$ cat config.mk
export PLATFORM = asap7
export DESIGN_NAME = bcd_seq_ctrl
export DESIGN_NICKNAME = d
export VERILOG_FILES = /design/src/rtl/bcd_seq_ctrl.sv
export SDC_FILE = /design/constraint.sdc
export NUM_CORES = 1
export LEC_CHECK = 0
export BUFFER_PORTS_ARGS = -buffer_cell BUFx3_ASAP7_75t_R
export CAP_MARGIN = 40
export CORE_ASPECT_RATIO = 1.2
export CORE_MARGIN = 1.2
export CORE_UTILIZATION = 30
export CORNER = BC
export CTS_CLUSTER_DIAMETER = 50
export CTS_CLUSTER_SIZE = 28
export DETAILED_ROUTE_END_ITERATION = 8
export PLACE_DENSITY = 0.55
export SYNTH_ARGS = -nofsm -noshare
export SYNTH_HDL_FRONTEND = slang
export SYNTH_SLANG_ARGS = --single-unit
$ cat constraint.sdc
# times in ps, capacitances in fF
create_clock -name CLOCK_50 -period 230 [get_ports CLOCK_50]
set_clock_uncertainty 15 [all_clocks]
set_input_delay 23 -clock CLOCK_50 [delete_from_list [all_inputs] [get_ports CLOCK_50]]
set_output_delay 23 -clock CLOCK_50 [all_outputs]
set_load 3 [all_outputs]
$ cat src/rtl/bcd_seq_ctrl.sv
// bcd_seq_ctrl: 10-bit binary to 4-digit BCD via shift-add-3; optional BLANK port under BCD_BLANK_EN.
// Latency: START sampled in IDLE at edge N -> DONE pulse and new digits after edge N+11.
// Backpressure: none; START is ignored (not queued) while BUSY=1.
module bcd_seq_ctrl (
  input  logic       CLOCK_50,
  input  logic       RST,
  input  logic       START,
  input  logic [9:0] BIN,
  output logic       BUSY,
  output logic       DONE,
  output logic [3:0] BCD0,
  output logic [3:0] BCD1,
  output logic [3:0] BCD2,
  output logic [3:0] BCD3
`ifdef BCD_BLANK_EN
  ,
  output logic [3:0] BLANK
`endif
);

  typedef enum logic [1:0] {S_IDLE, S_SHIFT, S_DONE} state_t;

  state_t      state, state_nxt;
  logic [9:0]  opnd;
  logic [15:0] scr;
  logic [15:0] adj;
  logic [3:0]  cnt;

  always_ff @(posedge CLOCK_50) begin
    if (RST) state <= S_IDLE;
    else     state <= state_nxt;
  end

  always_comb begin
    state_nxt = state;
    case (state)
      S_IDLE:  if (START) state_nxt = S_SHIFT;
      S_SHIFT: if (cnt == 4'd9) state_nxt = S_DONE;
      S_DONE:  state_nxt = S_IDLE;
      default: state_nxt = S_IDLE;
    endcase
  end

  // add-3 correction applied to every nibble before the shift
  always_comb begin
    adj = scr;
    for (int i = 0; i < 4; i++) begin
      if (scr[4*i +: 4] >= 4'd5) adj[4*i +: 4] = scr[4*i +: 4] + 4'd3;
    end
  end

  assign BUSY = (state != S_IDLE);

  always_ff @(posedge CLOCK_50) begin
    if (RST) begin
      opnd <= '0;
      scr  <= '0;
      cnt  <= '0;
      DONE <= 1'b0;
      BCD0 <= '0;
      BCD1 <= '0;
      BCD2 <= '0;
      BCD3 <= '0;
`ifdef BCD_BLANK_EN
      BLANK <= 4'b1110;
`endif
    end else begin
      DONE <= 1'b0;
      case (state)
        S_IDLE: begin
          if (START) begin
            opnd <= BIN;
            scr  <= '0;
            cnt  <= '0;
          end
        end
        S_SHIFT: begin
          {scr, opnd} <= {adj, opnd} << 1;
          cnt         <= cnt + 4'd1;
        end
        S_DONE: begin
          DONE <= 1'b1;
          BCD0 <= scr[3:0];
          BCD1 <= scr[7:4];
          BCD2 <= scr[11:8];
          BCD3 <= scr[15:12];
`ifdef BCD_BLANK_EN
          BLANK[3] <= (scr[15:12] == 4'd0);
          BLANK[2] <= (scr[15:8]  == 8'd0);
          BLANK[1] <= (scr[15:4]  == 12'd0);
          BLANK[0] <= 1'b0;
`endif
        end
        default: ;
      endcase
    end
  end

endmodule

==> summary.md, run 1 <==
| Metric | Value |
|---|---|
| Status | `completed` |
| Max-slew violation count | `0` |
| Crit Path Max Fanout | `19` |
| Worst hold slack | `1.03 ps` |
| Number of DRC violations after detailed routing | `0` |
| Std cell rows | `42` |
| Worst-path clk slew | `22 ps` |
| Worst path bufs/invs | `2` |
| Worst flop-to-flop path endpoint | `opnd[2]$_SDFFE_PP0P_` |
| Crit end category | `primary output` |
| Peak VDD IR | `4.89 mV` |
| Die area | `171 um^2` |
| Initial Utilization | `0.311` |
| Register area share after synthesis | `0.419` |
| F_max | `4.74 GHz` |
| Fillers | `541` |
| R2R Setup Slk | `28 ps` |
| Routed wl M3 | `314 um` |
| Switching share of power | `0.255` |
| Xor and xnor area share after synthesis | `0.0141` |
| Synth Instances | `252` |
| Port-buffer cells | `30` |
| Fin. Hold Viols | `0` |
| Ant. Diodes | `0` |
| Routed wire per std cell | `1.64 um` |
| M4 wire length | `35 um` |
| CP arrival | `173 ps` |
| Final core occ | `0.363` |
| Adder-cell share of the synthesized area | `0` |
| Post-DP Area | `37.3 um^2` |
| Combinational fraction of design power | `0.110` |
| WHS Endpoint | `DONE$_SDFF_PP0_` |
| CTS max path bufs | `2` |
| RSZ-0062 raised after global routing | `false` |
| Sum of negative setup slack | `0 ps` |
| Clk Latency, worst-skew pair | `44 ps` |
| Syn Nets | `265` |
| Critical path's top delay family | `flip-flops` |
| Ys Warns | `1` |
| Hold crit path type | `in2reg` |
| Largest net degree at the start of global routing | `28` |
| Synthesized flop and latch total | `49` |
| Initial DRT Pass Iterations | `4` |
| Crit. path cell count | `3` |
| Slew HR | `0.752` |
| Critical path's largest stage delay | `56 ps` |
| Critical R2R Launch | `state[0]$_SDFFE_PP0P_` |
| Core box area | `110 um^2` |
| Nets | `312` |
| CTS resizes | `0` |
| Pleak | `0.0248 uW` |
| Hold Crit Start | `RST` |
| Net switching power | `146 uW` |
| Vias | `2384` |
| Die H | `14.1 um` |
| Mapped Avg Cell Area | `0.135 um^2` |
| Initial DRC Count | `82` |
| Post-route ant nets | `0` |
| Area delta synth->final | `16.6%` |
| # setup viols final | `0` |
| Worst-path cell chain | `BUFx3 > NAND2x1 > BUFx3` |
| Compound-Gate Fraction of Synth Area | `0.319` |
| DR top layer | `M5` |
| Detailed placement HPWL | `433 um` |
| Ratio of cells with drive above 1 in the final layout | `0.383` |
| CTS root buf | `BUFx4` |
| Total CTS buffers | `5` |
| Critical path's most frequent cell | `BUFx3` |
| Clock share of power | `0.309` |
| M2 WL | `268 um` |
| Data required time of the critical path | `192 ps` |
| Simple-gate area share of the yosys netlist | `0.126` |
| Number of global-route vias before repair | `2235` |
| Worst-margin pin slew | `79.4 ps` |
| H-Tree Depth | `2` |
| Setup Crit Path Kind | `reg2out` |
| Final Cycle Share | `0.918` |
| Worst Hold Depth | `4` |
| # clock sinks | `49` |
| Design area | `39.8 um^2` |
| Pwr/cell area | `14400 nW/um^2` |
| GRT Overall Usage | `0.0460` |
| Sequential share of power | `0.581` |
| Main combinational cell family by area after synthesis | `compound AO/OA/AOI/OAI gates` |
| Synthesized cell area | `34.1 um^2` |
| Slowest stage cell, crit path | `DFFHQNx1` |
| CTS tree | `built` |
| GRT overflow | `0` |
| R2r worst-path depth | `4` |
| Number of vias per cell | `6.21` |
| Critical path origin | `state[0]$_SDFFE_PP0P_` |
| Final wirelength | `630 um` |
| IO Pins | `31` |
| First-pass GRT wire length | `1040 um` |
| Unique cell type count in the Yosys netlist | `31` |
| Worst setup SP type | `flip-flop` |
| Tmin final | `211 ps` |
| Gpl congestion | `0.518` |
| Pint | `427 uW` |
| Die X | `12.1 um` |
| Max cap viols | `0` |
sequential cells by signal (all words and copies together) (netlist names):
signal	cells
scr	16
opnd	10
BCD0	4
BCD1	4
BCD2	4
BCD3	4
cnt	4
state	2
DONE	1
power groups by stage:
stage	Combinational [uW]	Sequential, uW	Clock, uW
2_1_floorplan	48.6	345	0
3_3_place_gp	54.2	346	0
3_5_place_dp	54.5	346	0
4_1_cts	63.2	333	182
5_1_grt	66.1	333	190
6_report	63.1	333	177
worst min-delay path, stage by stage:
cell    delay [ps]
BUFx2           10
BUFx3           14
INVx2           10
AND3x1          15
per-layer routing:
metal	GRT usage	up-vias
M3	0.0900	90
M7	0	-
M2	0.104	1306
M5	0.0137	0
M1	-	976
M6	0	0
M4	0.0171	12
per-stage QoR:
step | total power, uW | setup slack [ps] | instances
detailed placement | 400 | 33.9 | 352
floorplan | 393 | 65.9 | 252
CTS | 578 | 18.0 | 384
global route | 589 | 13.8 | 384
global placement | 400 | 37.7 | 352
finish | 573 | 18.8 | 384
cells in the mapped netlist:
cell	count	area, um^2
NAND2x1	12	1.05
OA21x2	9	0.919
BUFx6f	7	1.02
INVx2	1	0.0583
AOI22x1	1	0.146
DFFHQNx1	49	14.3
AOI21x1	3	0.350
BUFx2	6	0.437
OR4x1	2	0.204
AND2x4	1	0.146
BUFx4f	1	0.117
BUFx3	2	0.175
BUFx12f	2	0.525
AND2x2	3	0.262
OA211x2	22	2.57
AND3x4	1	0.204
AO21x1	18	1.57
INVx4	2	0.175
INVx1	38	1.66
OR2x2	1	0.0875
AO21x2	4	0.408
OAI22x1	12	1.75
AO32x1	13	1.52
AND3x1	3	0.262
OR3x1	12	1.05
AO22x1	1	0.131
AND4x1	4	0.408
XNOR2x2	3	0.481
NAND2x2	2	0.292
NOR2x1	4	0.350
OAI21x1	13	1.52
final cells by class:
type                       instances  area [um^2]  share of cell area
timing repair buffer              58         4.72               0.119
tap                               84         2.45              0.0615
clock inverter                     1       0.0729             0.00183
clock buffer                       7        0.700              0.0176
multi-input combinational        144         15.7               0.394
inverter                          41         1.90              0.0476
sequential                        49         14.3               0.359
worst max-delay path by stage:
stage,end,slack [ps]
floorplan,scr[3]$_SDFFE_PP0P_,66
global placement,opnd[6]$_SDFFE_PP0P_,38
detailed placement,opnd[7]$_SDFFE_PP0P_,34
CTS,BUSY,18
global route,BUSY,14
finish,BUSY,19
cells by family after synthesis:
logic type | count (synthesis)
AO/OA/AOI/OAI | 96
AND/OR/NAND/NOR | 45
buffers and inverters | 59
flip-flops | 49
XOR/XNOR | 3
repair_timing:
| action | CTS | global route |
|---|---|---|
| hold buffers | 24 | 0 |
| hold endpoints to repair | 16 | 0 |
| setup buffers | 0 | 0 |
layout by cell type (no fill, tap or decap):
cell type | synthesis | routed
INVx4 | 2 | 2
BUFx4f | 1 | 1
AND4x1 | 4 | 4
BUFx3 | 2 | 34
DFFHQNx1 | 49 | 49
INVx3 | 0 | 1
AND3x4 | 1 | 1
OA21x2 | 9 | 9
XNOR2x2 | 3 | 3
AND2x2 | 3 | 3
AO22x1 | 1 | 1
BUFx4 | 0 | 5
AO32x1 | 13 | 13
NAND2x2 | 2 | 2
BUFx2 | 6 | 25
NAND2x1 | 12 | 12
OA211x2 | 22 | 22
AND2x4 | 1 | 1
OAI22x1 | 12 | 12
INVx2 | 1 | 1
INVx1 | 38 | 38
NOR2x1 | 4 | 4
OAI21x1 | 13 | 13
OR3x1 | 12 | 12
AOI21x1 | 3 | 3
AND3x1 | 3 | 3
OR2x2 | 1 | 1
OR4x1 | 2 | 2
AOI22x1 | 1 | 1
AO21x2 | 4 | 4
AO21x1 | 18 | 18
Note: power is estimated with default switching activity, not from simulation.
==> run 2, diff against run 1 <==
--- a/config.mk
+++ b/config.mk
@@ -5,6 +5,7 @@
 export SDC_FILE = /design/constraint.sdc
 export NUM_CORES = 1
 export LEC_CHECK = 0
+export ABC_AREA = 1
 export BUFFER_PORTS_ARGS = -buffer_cell BUFx3_ASAP7_75t_R
 export CAP_MARGIN = 40
 export CORE_ASPECT_RATIO = 1.2
@@ -14,7 +15,7 @@
 export CTS_CLUSTER_DIAMETER = 50
 export CTS_CLUSTER_SIZE = 28
 export DETAILED_ROUTE_END_ITERATION = 8
-export PLACE_DENSITY = 0.55
+export PLACE_DENSITY = 0.54
 export SYNTH_ARGS = -nofsm -noshare
 export SYNTH_HDL_FRONTEND = slang
 export SYNTH_SLANG_ARGS = --single-unit
==> run 2 against run 1 <==
Net effect:
- sequential share of layout area down 3.7 points
- non-clock buffer count up 10
- via count up 0.13%
- die area up 7.2%
- utilization up 0.67 points
- power up 2.5%
- cell count up 13%
- synthesized area up 8.9%
- critical path type is now reg2reg
- largest power group unchanged
==> summary.md, run 2 <==
| Metric | Value |
|---|---|
| Gpl congestion | `0.537 (+3.7%)` |
| CTS root buf | `BUFx4` |
| Fillers | `591 (+9.2%)` |
| Most common library cells after synthesis | `DFFHQNx1 (49), INVx1 (41), NAND2x1 (37)` |
| Total CTS buffers | `5 (unchanged)` |
| Ys flop type | `DFFHQNx1` |
| Sequential share of power | `0.569 (-0.012)` |
| IO Pins | `31 (unchanged)` |
| Switching share of power | `0.264 (+0.00867)` |
| Crit end category | `flip-flop` |
| Pleak | `0.0267 uW (+8.0%)` |
| Largest area contributor in the netlist | `DFFHQNx1` |
| Hold crit path type | `in2reg` |
| Fin. Hold Viols | `0 (unchanged)` |
| Crit Path Max Fanout | `15 (-4)` |
| GRT Overall Usage | `0.0417 (-0.00430)` |
| Area delta synth->final | `19.3%` |
| Top Registers | `scr x16, opnd x10` |
| Number of vias per cell | `5.51 (-11%)` |
| Largest net degree at the start of global routing | `33 (+18%)` |
| F_max | `4.95 GHz (+4.5%)` |
| Design area | `44.4 um^2 (+11%)` |
| Placed cell count | `392 (+11%)` |
| Net switching power | `155 uW (+6.0%)` |
| Post-CTS Setup Inserts | `0 (unchanged)` |
| First-pass GRT wire length | `1040 um (unchanged)` |
| Synth Instances | `287 (+14%)` |
| Initial DRC Count | `23 (-72%)` |
| Ant. Diodes | `0 (unchanged)` |
| Pint | `432 uW (+1.3%)` |
| Final wirelength | `595 um (-5.6%)` |
| Ys Warns | `1 (unchanged)` |
| Biggest register | `scr` |
| Slew HR | `0.748 (-0.00408)` |
| Die X | `12.6 um (+3.5%)` |
| Pwr/cell area | `13200 nW/um^2 (-8.1%)` |
| CTS resizes | `0 (unchanged)` |
| Non-filler cells, final | `433 (+13%)` |
| Unique cell type count in the Yosys netlist | `30 (-3.2%)` |
| Core box area | `120 um^2 (+9.4%)` |
| Final Cycle Share | `0.879 (-0.0394)` |
| Initial DRT Pass Iterations | `4 (unchanged)` |
| Top-area cell type share of the netlist area | `0.384 (-0.0343)` |
| Async S/R FF share, synth | `0 (unchanged)` |
| Worst setup SP type | `flip-flop` |
| Die area | `183 um^2 (+7.2%)` |
| Combinational fraction of design power | `0.127 (+0.017)` |
| # setup viols final | `0 (unchanged)` |
| Data required time of the critical path | `252 ps (+60 ps)` |
| Post-DP Area | `41.2 um^2 (+10%)` |
| Routed wl M3 | `285 um (-9.2%)` |
| Most frequent cells in the layout | `DFFHQNx1 (49), INVx1 (41), NAND2x1 (37), BUFx2 (34), BUFx3 (33)` |
| Most common cell after layout, fill and taps aside | `DFFHQNx1` |
| RSZ-0062 raised after global routing | `false` |
| Number of global-route vias before repair | `2353 (+5.3%)` |
| Port-buffer cells | `30 (unchanged)` |
| Status | `completed` |
| Detailed placement HPWL | `432 um (-0.16%)` |
| Synthesized flop and latch total | `49 (unchanged)` |
| Std cell rows | `44 (+4.8%)` |
| # clock sinks | `49 (unchanged)` |
| CTS max path bufs | `2 (unchanged)` |
| Vias | `2387 (+0.13%)` |
| Number of DRC violations after detailed routing | `0 (unchanged)` |
| Syn Nets | `300 (+13%)` |
| Sum of negative setup slack | `0 ps (unchanged)` |
| Initial Utilization | `0.310 (-0.00147)` |
| Worst-margin pin slew | `80.7 ps (+1.30 ps)` |
| Max-slew violation count | `0 (unchanged)` |
| Clock share of power | `0.303 (-0.006)` |
| Ratio of cells with drive above 1 in the final layout | `0.322 (-0.0616)` |
| Nets | `357 (+14%)` |
| Synth area leaders | `DFFHQNx1 (38%), NAND2x1 (8.7%), NOR2x1 (7.3%), OAI21x1 (6.6%), OA211x2 (5.0%)` |
| GRT overflow | `0 (unchanged)` |
| Total Power | `587 uW (+2.5%)` |
| Final core occ | `0.370 (+0.00671)` |
| Synthesized cell area | `37.2 um^2 (+8.9%)` |
| Setup Crit Path Kind | `reg2reg` |
| CTS tree | `built` |
| H-Tree Depth | `2 (unchanged)` |
| Post-route ant nets | `0 (unchanged)` |
| Peak VDD IR | `3.81 mV (-22%)` |
| Register area share after synthesis | `0.384 (-0.0343)` |
| Max cap viols | `0 (unchanged)` |
| M2 WL | `264 um (-1.5%)` |
| M4 wire length | `34 um (-2.9%)` |
| Routed wire per std cell | `1.37 um (-16%)` |
| Tmin final | `202 ps (-9.07 ps)` |
| Worst-path clk slew | `23 ps (about the same)` |
| Die H | `14.6 um (+3.6%)` |
| Mapped Avg Cell Area | `0.130 um^2 (-4.4%)` |
| Max reg flops | `16 (unchanged)` |
| CP arrival | `224 ps (+51 ps)` |
| Top-count cell post-synth | `DFFHQNx1` |
| Clk Latency, worst-skew pair | `43 ps (about the same)` |
## run 2: changes by cell type after synthesis, moves of 6 or more
cell and change:
AO21x1 -6, OA21x2 -6, NAND2x1 +25, OAI22x1 -7, NOR2x1 +27, OR3x1 -12, AO32x1 -13, OA211x2 -6
OAI21x1 +8, NAND3x1 +7, AOI21x1 +7, AOI211x1 +10
## run 2: timing repair
action | CTS | global route
hold endpoints to repair | 13 | 0
hold buffers | 33 | 0
endpoints found under the setup margin | 0 | 0
## run 2: worst paths after layout
| path | startpoint | end | slack (ps) | cells past startpoint |
|---|---|---|---|---|
| max | state[1]$_SDFFE_PP0P_ | opnd[6]$_SDFFE_PP0P_ | 28 | 6 |
| min | RST | cnt[1]$_SDFFE_PP0P_ | 4 | 4 |
| max reg2reg | state[1]$_SDFFE_PP0P_ | opnd[6]$_SDFFE_PP0P_ | 28 | 6 |
| min reg2reg | opnd[9]$_SDFFE_PP0P_ | scr[0]$_SDFFE_PP0P_ | 21 | 1 |
## run 2: through the flow
| stage | setup WS (ps) | hold WS, ps |
|---|---|---|
| after floorplan | 62.1 | 14.0 |
| after global placement | 41.6 | 20.4 |
| after detailed placement | 40.3 | 20.5 |
| after CTS | 29.2 | 2.62 |
| after global routing | 23.3 | 5.20 |
| final | 27.9 | 3.95 |
## run 2: final cells by class
cell class	instances	area (um^2)	share of cell area
Sequential cell	49	14.3	0.322
Timing Repair Buffer	68	5.58	0.126
Clock inverter	1	0.0729	0.00164
Clock buffer	7	0.700	0.0158
Multi-Input combinational cell	176	19.2	0.432
Inverter	44	1.97	0.0444
Tap cell	88	2.57	0.0578
## run 2: kinds of logic (layout without fill, tap and decap cells)
family / after synthesis / count (layout) / share of synthesized area
buffers and inverters: 62 / 120 / 0.0996
DFF: 49 / 49 / 0.384
AOI/OAI and AO/OA: 80 / 80 / 0.261
xor gates and xnor gates: 2 / 2 / 0.00863
and+or+nand+nor: 94 / 94 / 0.247
## run 2: per-layer routing
layer | vias up | GRT usage | share of wire
M6 | 0 | 0 | 0
M4 | 14 | 0.0151 | 0.057
M3 | 70 | 0.0855 | 0.48
M5 | 0 | 0.0109 | 0.018
M2 | 1259 | 0.0901 | 0.44
M1 | 1044 | - | -
M7 | - | 0 | 0
## run 2: power groups by stage
stage / sequential, uW / combinational [uW] / clock, uW
6_report: 334 / 74.8 / 178
5_1_grt: 335 / 78.6 / 188
4_1_cts: 334 / 75.1 / 182
3_5_place_dp: 347 / 61.0 / 0
3_3_place_gp: 347 / 61.0 / 0
2_1_floorplan: 346 / 54.1 / 0
## run 2: worst max-delay path, stage by stage, from the launching register on
cell and delay (ps):
DFFHQNx1 56, INVx2 12, AO21x2 34, BUFx3 30
AO21x1 22, NOR2x1 8, BUFx2 14
==> run 3, diff against run 2 <==
--- a/config.mk
+++ b/config.mk
@@ -16,6 +16,7 @@
 export CTS_CLUSTER_SIZE = 28
 export DETAILED_ROUTE_END_ITERATION = 8
 export PLACE_DENSITY = 0.54
+export SETUP_SLACK_MARGIN = 30.0
 export SYNTH_ARGS = -nofsm -noshare
 export SYNTH_HDL_FRONTEND = slang
 export SYNTH_SLANG_ARGS = --single-unit
==> run 3 against run 2 <==
Net effect:
- critical path depth fell by 1
- setup slack improved by 12 ps
- combinational power shrank 5.3%
- via count decreased by 1.2%
- critical endpoint unchanged
==> summary.md, run 3 (synthesis results as in run 2) <==
| Metric | Value |
|---|---|
| Status | `completed` |
| Non-filler cells, final | `426 (-1.6%)` |
| IO Pins | `31 (unchanged)` |
| Slowest stage cell, crit path | `DFFHQNx1` |
| Max reg flops | `16 (unchanged)` |
| Port-buffer cells | `30 (unchanged)` |
| Gpl congestion | `0.537 (unchanged)` |
| Total CTS buffers | `5 (unchanged)` |
| Number of DRC violations after detailed routing | `0 (unchanged)` |
| Vias | `2358 (-1.2%)` |
| Hold Crit Start | `BIN[3]` |
| Crit end category | `flip-flop` |
| Die area | `183 um^2 (unchanged)` |
| Post-route ant nets | `0 (unchanged)` |
| Largest net degree at the start of global routing | `33 (unchanged)` |
| Placed cell count | `392 (unchanged)` |
| Number of vias per cell | `5.54 (+0.41%)` |
| Post-CTS Setup Inserts | `0 (unchanged)` |
| Std cell rows | `44 (unchanged)` |
| Initial Utilization | `0.310 (unchanged)` |
| Area delta synth->final | `18.1%` |
| H-Tree Depth | `2 (unchanged)` |
| # clock sinks | `49 (unchanged)` |
| Number of global-route vias before repair | `2297 (-2.4%)` |
| Most frequent cells in the layout | `DFFHQNx1 (48), INVx1 (41), NAND2x1 (37), BUFx3 (32), NOR2x1 (31)` |
| CP arrival | `210 ps (-14 ps)` |
| Sum of negative setup slack | `0 ps (unchanged)` |
| R2R Setup Slk | `40 ps (+12 ps)` |
| Pleak | `0.0265 uW (-1.0%)` |
| Worst Hold Depth | `5 (+1)` |
| Detailed placement HPWL | `432 um (unchanged)` |
| GRT Overall Usage | `0.0415 (-0.000225)` |
| F_max | `5.26 GHz (+6.3%)` |
| Nets | `350 (-2.0%)` |
| Ratio of cells with drive above 1 in the final layout | `0.311 (-0.0111)` |
| CTS tree | `built` |
| Die X | `12.6 um (unchanged)` |
| Slew HR | `0.750 (+0.00172)` |
| Crit Path Max Fanout | `15 (unchanged)` |
| Hold crit path type | `in2reg` |
| Initial DRT Pass Iterations | `4 (unchanged)` |
| Worst-path cell chain | `INVx2 > AO21x2 > BUFx3 > AO21x1 > NOR2x1` |
| Most common cell after layout, fill and taps aside | `DFFHQNx1` |
| Initial DRC Count | `21 (-8.7%)` |
| # setup viols final | `0 (unchanged)` |
| R2r worst-path depth | `5 (-1)` |
| Ant. Diodes | `0 (unchanged)` |
| Routed wire per std cell | `1.38 um (+0.62%)` |
| First-pass GRT wire length | `1030 um (-0.87%)` |
| Max cap viols | `0 (unchanged)` |
| CTS root buf | `BUFx4` |
| CTS max path bufs | `2 (unchanged)` |
| Pwr/cell area | `13300 nW/um^2 (+0.33%)` |
| Max-slew violation count | `0 (unchanged)` |
| Peak VDD IR | `3.80 mV (-0.15%)` |
| Worst-margin pin slew | `80.1 ps (-0.549 ps)` |
| Worst-path clk slew | `22 ps (about the same)` |
| GRT overflow | `0 (unchanged)` |
| Data required time of the critical path | `250 ps (-2 ps)` |
| Biggest register | `scr` |
| Critical path's largest stage delay | `56 ps (about the same)` |
| Tmin final | `190 ps (-11.9 ps)` |
| Worst flop-to-flop path endpoint | `opnd[6]$_SDFFE_PP0P_` |
| Die H | `14.6 um (unchanged)` |
| Final wirelength | `589 um (-1.0%)` |
| WHS Endpoint | `opnd[3]$_SDFFE_PP0P_` |
| Clk Latency, worst-skew pair | `43 ps (about the same)` |
| Final Cycle Share | `0.827 (-0.0520)` |
| Core box area | `120 um^2 (unchanged)` |
| Critical R2R Launch | `state[1]$_SDFFE_PP0P_` |
| RSZ-0062 raised after global routing | `false` |
| Top Registers | `scr x16, opnd x10` |
| Worst setup SP type | `flip-flop` |
| Fin. Hold Viols | `0 (unchanged)` |
| Setup Crit Path Kind | `reg2reg` |
[run 3: cell count changes in the layout (fill, tap and decap cells not counted), sizes merged]
cell	change
BUF	-7
[run 3: per-stage QoR]
stage	utilization	total power, uW	hold slack, ps	setup WS [ps]	cell area (um^2)
6_report	0.366	583	0.664	39.8	43.9
5_1_grt	0.366	597	0.542	34.6	43.9
4_1_cts	0.366	587	0.286	33.4	43.9
3_5_place_dp	0.343	408	20.5	40.3	41.2
3_3_place_gp	0.343	408	20.4	41.6	41.2
2_1_floorplan	-	400	14.0	62.1	37.2
[run 3: layout make-up]
type	count	area, um^2
tap	88	2.57
fill	593	76.1
inverter	44	1.97
sequential	49	14.3
clock buffer	7	0.700
multi-input combinational	176	19.2
timing repair buffer	61	5.10
clock inverter	1	0.0729
[run 3: power by group]
part           internal (uW)  leakage, uW  switching (uW)
combinational           30.9       0.0178            39.9
sequential               327      0.00807            6.89
clock                   70.9     0.000560             107
[run 3: per-layer routing]
metal / wire, um / track usage
M2: 259 / 0.0902
M3: 283 / 0.0844
M4: 35 / 0.0151
M5: 11 / 0.0109
M6: 0 / 0
M7: 0 / 0
[run 3: worst max-delay path, delay by kind of cell, from the launching register on]
family / cells / cell delay, ps
buffers and inverters: 2 / 42
flip-flops: 1 / 56
AND/OR/NAND/NOR: 1 / 8
AO/OA/AOI/OAI: 2 / 56
[run 3: worst max path at each step]
stage,from,slack [ps],end
after floorplan,state[0]$_SDFFE_PP0P_,62,BCD1[0]$_SDFFE_PP0P_
after global placement,state[1]$_SDFFE_PP0P_,42,state[0]$_SDFFE_PP0P_
after detailed placement,state[1]$_SDFFE_PP0P_,40,state[0]$_SDFFE_PP0P_
after CTS,state[0]$_SDFFE_PP0P_,33,opnd[9]$_SDFFE_PP0P_
after global routing,state[1]$_SDFFE_PP0P_,35,opnd[6]$_SDFFE_PP0P_
final,state[1]$_SDFFE_PP0P_,40,opnd[6]$_SDFFE_PP0P_
[run 3: what timing repair did]
action,in CTS,in global routing
hold buffers,26,0
gates resized for setup,0,2
endpoints found under the setup margin,0,2
endpoints found under the hold margin,13,0
